**src/rtl/core_dma_pkg.sv**
```systemverilog
// Shared types and constants for the OAM sprite-memory DMA controller.
// Used by core_oam_dma; the ALIGN state only becomes reachable when OAM_DMA_ALIGN_EN is defined.
package core_dma_pkg;

    typedef enum logic [2:0] {
        ST_IDLE  = 3'd0,
        ST_HALT  = 3'd1,
        ST_ALIGN = 3'd2,
        ST_READ  = 3'd3,
        ST_WRITE = 3'd4
    } dma_state_type;

    localparam logic [15:0] DEF_TRIGGER_ADDR = 16'h4014;
    localparam logic [15:0] DEF_DEST_ADDR    = 16'h2004;
    localparam int          XFER_LEN         = 256;
    localparam logic [7:0]  LAST_IDX         = 8'(XFER_LEN - 1);

endpackage

```
**src/rtl/core_oam_dma.sv**
```systemverilog
// OAM DMA controller and bus arbiter: stalls the 6502 core and copies one 256-byte page to the sprite port.
// Optional feature: define OAM_DMA_ALIGN_EN to keep every DMA read on a "get" (parity 0) CPU cycle.
//
// state | meaning
// IDLE  | bus passes through from the core, watching for a write to the trigger address
// HALT  | core stalled; bus performs a dummy read of the frozen core address
// ALIGN | one extra dummy read so the first READ lands on a get cycle
// READ  | read byte {page, idx} from memory
// WRITE | write the latched byte to the destination port
module core_oam_dma
    import core_dma_pkg::*;
#(
    parameter logic [15:0] P_TRIGGER_ADDR = DEF_TRIGGER_ADDR,
    parameter logic [15:0] P_DEST_ADDR    = DEF_DEST_ADDR
) (
    input  logic        I_clock,
    input  logic        I_reset,
    input  logic        I_cycle,
    input  logic [15:0] I_cpu_addr,
    input  logic [7:0]  I_cpu_wr_data,
    input  logic        I_cpu_rdwr,
    input  logic [7:0]  I_rd_data,
    output logic [15:0] O_addr,
    output logic [7:0]  O_wr_data,
    output logic        O_rdwr,
    output logic        O_ready,
    output logic        O_busy
);

    dma_state_type state_q, state_d;
    logic [7:0]    page_q, page_d;
    logic [7:0]    idx_q, idx_d;
    logic [7:0]    data_q, data_d;

`ifdef OAM_DMA_ALIGN_EN
    logic          parity_q, parity_d;

    always_ff @(posedge I_clock or negedge I_reset) begin
        if (!I_reset) begin
            parity_q <= 1'b0;
        end else begin
            parity_q <= parity_d;
        end
    end

    assign parity_d = parity_q ^ I_cycle;
`endif

    always_ff @(posedge I_clock or negedge I_reset) begin
        if (!I_reset) begin
            state_q <= ST_IDLE;
            page_q  <= 8'h00;
            idx_q   <= 8'h00;
            data_q  <= 8'h00;
        end else begin
            state_q <= state_d;
            page_q  <= page_d;
            idx_q   <= idx_d;
            data_q  <= data_d;
        end
    end

    always_comb begin
        state_d = state_q;
        page_d  = page_q;
        idx_d   = idx_q;
        data_d  = data_q;
        if (I_cycle) begin
            case (state_q)
                ST_IDLE: begin
                    if (!I_cpu_rdwr && (I_cpu_addr == P_TRIGGER_ADDR)) begin
                        page_d  = I_cpu_wr_data;
                        idx_d   = 8'h00;
                        state_d = ST_HALT;
                    end
                end
                ST_HALT: begin
`ifdef OAM_DMA_ALIGN_EN
                    // HALT on a get cycle means the following cycle is a put: burn it in ALIGN.
                    state_d = parity_q ? ST_READ : ST_ALIGN;
`else
                    state_d = ST_READ;
`endif
                end
                ST_ALIGN: begin
                    state_d = ST_READ;
                end
                ST_READ: begin
                    data_d  = I_rd_data;
                    state_d = ST_WRITE;
                end
                ST_WRITE: begin
                    if (idx_q == LAST_IDX) begin
                        state_d = ST_IDLE;
                    end else begin
                        idx_d   = idx_q + 8'd1;
                        state_d = ST_READ;
                    end
                end
                default: begin
                    state_d = ST_IDLE;
                end
            endcase
        end
    end

    // Bus mux is purely combinational so pass-through adds no latency.
    always_comb begin
        O_addr    = I_cpu_addr;
        O_wr_data = I_cpu_wr_data;
        O_rdwr    = I_cpu_rdwr;
        O_ready   = 1'b0;
        case (state_q)
            ST_IDLE: begin
                O_ready = 1'b1;
            end
            ST_HALT, ST_ALIGN: begin
                O_rdwr = 1'b1;
            end
            ST_READ: begin
                O_addr = {page_q, idx_q};
                O_rdwr = 1'b1;
            end
            ST_WRITE: begin
                O_addr    = P_DEST_ADDR;
                O_wr_data = data_q;
                O_rdwr    = 1'b0;
            end
            default: begin
                O_ready = 1'b0;
            end
        endcase
    end

    assign O_busy = (state_q != ST_IDLE);

endmodule

```
**config.mk**
```make
export PLATFORM = asap7
export DESIGN_NAME = core_oam_dma
export DESIGN_NICKNAME = d
export VERILOG_FILES = /design/src/rtl/core_dma_pkg.sv /design/src/rtl/core_oam_dma.sv
export SDC_FILE = /design/constraint.sdc
export NUM_CORES = 1
export LEC_CHECK = 0
export ABC_AREA = 1
export BUFFER_PORTS_ARGS = -buffer_cell BUFx2_ASAP7_75t_R
export CAP_MARGIN = 20
export CORE_MARGIN = 1.2
export CORE_UTILIZATION = 35
export CORNER = TC
export DETAILED_ROUTE_END_ITERATION = 8
export SLEW_MARGIN = 10
export SYNTH_ARGS = -nofsm -noshare
export SYNTH_HDL_FRONTEND = slang
export SYNTH_SLANG_ARGS = --single-unit
```
**constraint.sdc**
```tcl
# times in ps, capacitances in fF
create_clock -name I_clock -period 300 [get_ports I_clock]
set_clock_uncertainty 20 [all_clocks]
set_input_delay 30 -clock I_clock [delete_from_list [all_inputs] [get_ports I_clock]]
set_output_delay 30 -clock I_clock [all_outputs]
set_load 5 [all_outputs]
```
# Word level (Yosys, flattened, before mapping)
# Cells that the tools add are included.
[classes]
addsub = 1
eq_ne = 8
muxes = 10
n_reduce_logical = 11
[ops]
columns = ["cell", "count"]
rows = [
  ["one-hot mux 16 bit (2 select lines)", 1],
  ["2-to-1 mux 8 bit", 3],
  ["== test 16 x 15 -> 1 bit (second input constant)", 1],
  ["one-hot mux 8 bit (2 select lines)", 1],
  ["one-hot mux 3 bit (4 select lines)", 1],
  ["adder 8 x 1 -> 8 bit (second input constant)", 1],
  ["== test 8 bit (second input constant)", 1],
  ["== test 3 x 2 -> 1 bit (second input constant)", 2],
  ["!= test 2 bit (second input constant)", 2],
  ["AND reduction 2 bit", 2],
  ["AND reduction 4 bit", 1],
  ["== test 3 x 1 -> 1 bit (second input constant)", 1],
  ["== test 3 bit (second input constant)", 1],
  ["logical NOT 3 bit", 1],
  ["2-to-1 mux 3 bit", 1],
  ["AND reduction 3 bit", 1],
  ["nonzero test 3 bit", 1],
  ["OR reduction 3 bit", 1],
  ["2-to-1 mux 2 bit", 1],
  ["one-hot mux 1 bit (2 select lines)", 1],
  ["nonzero test 2 bit", 1],
  ["OR reduction 2 bit", 1],
  ["logical AND 1 bit", 1],
  ["logical NOT 1 bit", 1],
  ["2-to-1 mux 1 bit", 1],
]
[word_totals]
ff_bits = 27
inputBits = 36
word_cells = 34

# Logic depth before layout (Yosys ltp)
# Gate-level depths: netlist of run 1.
[depth]
word_depth = 4
ltp_mapped = 10
ltp_nobuf = 9

# Worst setup path before layout of run 1
# Ideal clock, no wire load.
[synth_timing]
path_kind = "register to output"
startpoint = "reg state_q[2]"
endpoint = "out O_wr_data[5]"
t_arrival_ps = 239.6
required_ps = 250.0
path_slack_ps = 10.4
stages_incl_launch_ff = 8
path_buffers = 2
cell_sequence = "DFFASRHQNx1 INVx2 AND3x1 BUFx3 INVx4 BUFx2 NOR2x1 AO21x1"
[synth_via]
elab_chain_cells = 2
[synth_lines]
columns = ["element", "line", "text"]
rows = [
  ["start, declared", "core_oam_dma.sv:30", "dma_state_type state_q, state_d;"],
  ["start signal, assigned", "core_oam_dma.sv:56", "state_q <= state_d;"],
  ["== test 3 bit", "core_oam_dma.sv:113", "case (state_q)"],
  ["2-to-1 mux 8 bit", "core_oam_dma.sv:113", ""],
  ["end, declared", "core_oam_dma.sv:24", "output logic [7:0] O_wr_data,"],
]
# Every way passes these cells.

# Final worst setup path of run 1
[layout_timing]
startpoint = "reg state_q[0]"
endpoint = "out O_addr[5]"
[layout_via]
elab_chain_cells = 2
word_cells_on_any_way = 3
cone_classes = "2 x eq/ne; 1 x mux"
[layout_lines]
columns = ["element", "line", "text"]
rows = [
  ["== test 3 bit / == test 3 x 2 -> 1 bit (equally long branches)", "core_oam_dma.sv:113", ""],
  ["one-hot mux 16 bit (2 select lines) *", "core_oam_dma.sv:113", ""],
  ["end, declared", "core_oam_dma.sv:23", "output logic [15:0] O_addr,"],
]
# Every way passes the cells marked *; elsewhere a longest branch is shown, timed or not.

==> results of run 1 <==
## layout make-up
class	instances	area, µm²
Fill cell	476	39.5
Multi-Input combinational cell	161	17.3
Sequential cell	27	10.2
Timing Repair Buffer	126	9.91
Tap cell	66	1.92
Inverter	29	1.43
Tie cell	27	1.18
Clock buffer	3	0.219
Clock inverter	1	0.117
## metal layers
metal | wire length [µm] | GRT usage, % | up-vias
M5 | 49 | 3.25 | 0
M2 | 297 | 15.2 | 1370
M1 | - | - | 1023
M7 | 0 | 0 | -
M6 | 0 | 0 | 0
M3 | 318 | 11.7 | 137
M4 | 56 | 1.47 | 39
## where the power goes
part | internal, W | switching [W]
clock | 0.0000130 | 0.0000364
sequential | 0.000126 | 0.0000287
combinational | 0.000199 | 0.000270
## path summary, 6_finish.rpt
path / from / end / cells after the start
max in group asynchronous: I_reset / state_q[1] / 4
min in group asynchronous: I_reset / idx_q[3] / 4
min reg2reg: page_q[4] / page_q[4] / 1
min: I_cpu_wr_data[4] / page_q[4] / 5
max reg2reg: state_q[0] / state_q[1] / 8
max: state_q[0] / O_addr[5] / 6
## registers in the layout, indices dropped and copies added, names as in the netlist
register  cells
page_q        8
idx_q         8
data_q        8
state_q       3
## worst reg2reg max path, stage delays in order, from the launching register on
cell,delay [ps]
DFFASRHQNx1_ASAP7_75t_R,80
BUFx3_ASAP7_75t_R,30
BUFx3_ASAP7_75t_R,18
AND3x4_ASAP7_75t_R,32
NOR2x2_ASAP7_75t_R,15
AOI21x1_ASAP7_75t_R,20
BUFx3_ASAP7_75t_R,31
AND2x2_ASAP7_75t_R,22
AOI21x1_ASAP7_75t_R,12
## timing repair
item,4_1_cts,5_1_grt
hold buffers,43,1
gates cloned,1,1
setup buffers,4,2
hold endpoints to repair,43,1
pin swaps,16,6
resized for setup,24,2
endpoints found under the setup margin,24,34
## cells in the final DEF, fill, tap and decap left out, types with 4 or more instances in the layout
master,n
AND2x2_ASAP7_75t_R,5
AND3x1_ASAP7_75t_R,6
AO21x1_ASAP7_75t_R,20
AO32x1_ASAP7_75t_R,14
AOI21x1_ASAP7_75t_R,6
BUFx2_ASAP7_75t_R,91
BUFx3_ASAP7_75t_R,35
DFFASRHQNx1_ASAP7_75t_R,27
INVx1_ASAP7_75t_R,23
INVx2_ASAP7_75t_R,4
NAND2x1_ASAP7_75t_R,21
NAND2x2_ASAP7_75t_R,4
NAND3x1_ASAP7_75t_R,10
NOR2x1_ASAP7_75t_R,34
NOR2x2_ASAP7_75t_R,8
OAI21x1_ASAP7_75t_R,20
TIEHIx1_ASAP7_75t_R,27
## per-stage QoR
step	power, W	util (%)
after floorplan	0.000471	-
after global placement	0.000571	45.8
after detailed placement	0.000573	45.8
after CTS	0.000668	51.2
after global routing	0.000697	51.7
final	0.000672	51.7
## cell families (layout without fill, tap and decap cells)
logic type / count (synthesis) / after routing / share of synthesized area [%]
and+or+nand+nor: 96 / 97 / 33.7
AOI/OAI and AO/OA: 62 / 63 / 22.3
adders and majority gates: 1 / 1 / 0.441
other: 1 / 27 / 0.147
DFF: 27 / 27 / 34.4
buffers and inverters: 41 / 159 / 8.96
==> results.yml, run 1 <==
placement:
  post-place-cells: 384
  dp.final_hpwl_um: 550
  detailedPlace.worstSlack_ps: 4.38
  placedInstanceArea_um2: 37.4
  finalWeightedCongestion: 0.587
  port_buffers: 62
sta:
  setup_total_negative_slack_ps: -703
  timing.slew.headroom_pct: 61.6
  report.final.slew_viol_count: 0
  final_min_period_over_clock_period_pct: 112
  final.min_clock_period_ps: 335
  setup_viol: 24
  hold_viol_final: 0
  hold_slack_ps: 1.30
  fmax_mhz: 2980
  crit_path_setup_slack_layout_ps: -35.1
  rsz_0062_raised_after_global_routing: "true"
  tightestPinTransition_ps: 123
synthesis:
  synth_area_per_cell_um2: 0.131
  yosysUniqueCellTypes: 28
  postSynthCellCount: 228
  seq_area_frac_synth_pct: 34.4
  synthMostInstantiatedCell: "NOR2x1_ASAP7_75t_R"
  ys_ff_latch: 27
  post-synth-top-area-cell: "DFFASRHQNx1_ASAP7_75t_R"
  netlist_area_um2: 29.8
  synth_ff_type: "DFFASRHQNx1_ASAP7_75t_R"
  synth.cells.most_frequent: "NOR2x1_ASAP7_75t_R (34), DFFASRHQNx1_ASAP7_75t_R (27), INVx1_ASAP7_75t_R (23)"
  ys_async_sr_fraction_pct: 100
  synth_top_cells_by_area: "DFFASRHQNx1_ASAP7_75t_R (34%), NOR2x1_ASAP7_75t_R (10%), OAI21x1_ASAP7_75t_R (7.4%)"
  ys.warnings.count: 1
  synth_top_area_share_pct: 34.4
worst_setup_path:
  cpLargestDelayFamily: "flip-flops"
  crit_path_start_kind: "flop"
  worst-endpoint-required_ps: 250
  timing.critical_path.to_type: "output port"
  worst-setup-path-type: "flop to output port"
  cpPeakStageDelay_ps: 80
  timing.reg2reg.setup_slack_ps: 7
  crit_arrival_ps: 285
  cp.buffers_inverters: 2
  timing.critical_path.fanout_max: 8
  timing.critical_path.slowest_stage_cell: "DFFASRHQNx1_ASAP7_75t_R"
  cp_cell_sequence: "BUFx3 > NOR2x2 > AND2x4 > NOR2x2 > AO32x1 > BUFx3"
clock_tree:
  root_buffer: "BUFx2_ASAP7_75t_R"
  number_of_buffers_created_by_cts: 3
  path_clk_slew_ps: 54
  tritoncts_num_sinks: 27
  htreeDepth: 1
  clockBufferDepth: 2
  insertion_delay_ps: 56
  cts_tree: "done"
pwr:
  power_per_cell_area_mw_per_mm2: 15900
  static-leakage-power_nw: 31.8
  peakVddDrop_mv: 6.10
global_route:
  grt.overflow.total: 0
  grt_first_pass_wirelength_um: 1130
  largest_net_degree_at_the_start_of_global_routing: 28
  first_global_vias: 2435
  total_global_route_track_usage_pct: 6.42
die:
  floorplan.rows: 33
  dieHeight_um: 11.6
  die_w_um: 11.6
  coreArea_um2: 81.8
  initial_utilization_pct: 36.4
  die-area_um2: 135
  num_io_pins: 63
finish:
  final_cell_count_no_fill: 440
  postLayoutCellArea_um2: 42.3
  area_growth_pct: 42.0
  finalNetCount: 411
  antenna_cells: 0
  drive_gt1_share_pct: 43.3
routing:
  ant_nets: 0
  first_pass_iters: 4
  detailedRoute.firstIterationViolations: 29
  drc_errors: 0
  wirelength_um: 722
  vias: 2569
  route.detailed.wl_per_inst_um: 1.64
  vias_per_cell: 5.84
outcome:
  violated_checks: "negative setup slack"
  result_of_the_run: "finished with violations"
flow_run:
  timing.max_cap.violations: 0
hold_path:
  hold_path.class: "input pin to flop"
(Power assumes the default switching activity.)
==> run 2: changes to the inputs <==
==> constraint.sdc (replaced) <==
# times in ps, capacitances in fF
create_clock -name I_clock -period 300 [get_ports I_clock]
set_clock_uncertainty 20 [all_clocks]
set_input_delay 0 -clock I_clock [delete_from_list [all_inputs] [get_ports I_clock]]
set_output_delay 0 -clock I_clock [all_outputs]
set_load 5 [all_outputs]
==> run 2 against run 1 <==
  * Critical endpoint is now O_addr[2]
  * Clock power up 3%
  * Sequential power about the same
  * Count of clock-buffer cells in the layout unchanged
  * The run still ends with negative setup slack unresolved
  * Design area grew 9.3%
  * Fmax increased by 8.5%
==> results.yml, run 2 (synthesis gave the netlist of run 1 again) <==
worst_setup_path:
  timing.critical_path.fanout_max: 3
  worstReg2RegEnd: "state_q[1]"
  crit_path_start_kind: "flop"
  worst-setup-path-type: "flop to output port"
  timing.reg2reg.setup_slack_ps: -4
  worst-r2r-cell-count: 8
  crit-reg2reg-launch: "state_q[0]"
  crit_arrival_ps: 289
  timing.critical_path.to_type: "output port"
  worst-endpoint-required_ps: 280
die:
  die-area_um2: 135
  dieHeight_um: 11.6
  coreArea_um2: 81.8
  die_w_um: 11.6
  floorplan.rows: 33
  initial_utilization_pct: 36.4
  num_io_pins: 63
clock_tree:
  root_buffer: "BUFx2_ASAP7_75t_R"
  clockBufferDepth: 2
  tritoncts_num_sinks: 27
  insertion_delay_ps: 55
  number_of_buffers_created_by_cts: 3
  path_clk_slew_ps: 56
  htreeDepth: 1
  cts_tree: "done"
routing:
  vias: 2783
  wirelength_m2_um: 302
  dr_wl_m3_um: 380
  detailedRoute.firstIterationViolations: 97
  route.detailed.wl_per_inst_um: 1.64
  drc_errors: 0
  m4RoutedLength_um: 65
  wirelength_um: 794
  ant_nets: 0
  vias_per_cell: 5.74
  first_pass_iters: 4
sta:
  crit_path_setup_slack_layout_ps: -8.87
  setup_total_negative_slack_ps: -64.0
  timing.slew.headroom_pct: 61.6
  fmax_mhz: 3240
  report.final.slew_viol_count: 0
  setup_viol: 16
  tightestPinTransition_ps: 123
  final.min_clock_period_ps: 309
  hold_viol_final: 0
  final_min_period_over_clock_period_pct: 103
  rsz_0062_raised_after_global_routing: "true"
pwr:
  static-leakage-power_nw: 38.1
  power_per_cell_area_mw_per_mm2: 15600
  power.total_w: 0.000721
  peakVddDrop_mv: 5.09
finish:
  drive_gt1_share_pct: 49.9
  antenna_cells: 0
  layout_top_registers: "data_q x8, idx_q x8, page_q x8"
  most_common_cell_after_layout_fill_and_taps_aside: "BUFx2_ASAP7_75t_R"
  most_used_cells_in_the_layout_excluding_fill_and_tap_cells: "BUFx2_ASAP7_75t_R (116), BUFx3_ASAP7_75t_R (48), NOR2x1_ASAP7_75t_R (34)"
  area_growth_pct: 55.3
  postLayoutCellArea_um2: 46.2
  finalNetCount: 456
  fillers: 473
  post-route-util_pct: 56.5
outcome:
  violated_checks: "negative setup slack"
  result_of_the_run: "finished with violations"
hold_path:
  holdCritStartpoint: "I_cpu_wr_data[3]"
  hold_path.class: "input pin to flop"
  worst_hold_path.num_cells: 7
  hold_path_end: "page_q[3]"
global_route:
  grt_first_pass_wirelength_um: 1240
  total_global_route_track_usage_pct: 7.01
  largest_net_degree_at_the_start_of_global_routing: 28
  first_global_vias: 2611
  grt.overflow.total: 0
flow_run:
  timing.max_cap.violations: 0
placement:
  port_buffers: 62
  finalWeightedCongestion: 0.556
  dp.final_hpwl_um: 541
  placedInstanceArea_um2: 37.3
[run 2: changes by cell type in the layout (fill, tap and decap cells not counted), sizes merged]
| cell | previous run | this run |
|---|---|---|
| BUF | 129 | 173 |
| INV | 30 | 32 |
| OAI21 | 20 | 19 |
[run 2: where the power goes]
| group | total, W | switching, W | internal (W) |
|---|---|---|---|
| Clock | 0.0000506 | 0.0000376 | 0.0000130 |
| Sequential | 0.000156 | 0.0000301 | 0.000126 |
| Combinational | 0.000514 | 0.000284 | 0.000230 |
| Total | 0.000721 | 0.000352 | 0.000369 |
[run 2: per-layer routing]
metal	global-route usage, %	part of all wire [%]	vias to the layer above
M5	2.88	5.8	0
M1	-	-	1111
M4	1.41	8.2	37
M7	0	0	-
M2	16.2	38	1489
M3	13.7	48	146
M6	0	0	0
[run 2: final cells by class]
type	instances	area [µm²]	area share [%]
clock buffer	3	0.219	0.473
tie	27	1.18	2.55
sequential	27	10.2	22.1
clock inverter	1	0.117	0.252
timing repair buffer	170	13.7	29.6
tap	66	1.92	4.16
inverter	29	1.49	3.22
timing repair inverter	2	0.175	0.378
multi-input combinational	160	17.2	37.2
[run 2: worst max-delay path by stage]
stage | from | end | slack, ps | cells past startpoint
after CTS | state_q[1] | O_addr[2] | -8 | 6
after global placement | idx_q[1] | idx_q[1] | 20 | 7
final | state_q[1] | O_addr[2] | -9 | 6
after global routing | state_q[1] | O_addr[2] | -18 | 6
after detailed placement | idx_q[0] | idx_q[1] | 19 | 7
after floorplan | idx_q[0] | idx_q[7] | 29 | 6
[run 2: stage by stage]
step / instances / worst slack [ps] / hold slack [ps]
after detailed placement: 383 / 19.4 / 4.10
after floorplan: 254 / 29.1 / -41.2
after global placement: 383 / 19.7 / 4.45
final: 485 / -8.87 / 2.37
after CTS: 472 / -8.06 / 0.000569
after global routing: 485 / -17.7 / 0.231
[run 2: repair_timing]
action                                  CTS  global route
gates resized for setup                  37             6
cloned                                    1             2
pin swaps                                13             4
hold buffers                             75             1
setup buffers                            10            11
endpoints found under the setup margin   24            36
hold endpoints to repair                 47             1
[run 2: worst max-delay path, stage by stage (launching register included)]
cell	delay (ps)
DFFASRHQNx1_ASAP7_75t_R	87
AND3x4_ASAP7_75t_R	39
BUFx6f_ASAP7_75t_R	21
BUFx6f_ASAP7_75t_R	17
AO21x1_ASAP7_75t_R	21
AO21x1_ASAP7_75t_R	23
BUFx3_ASAP7_75t_R	24
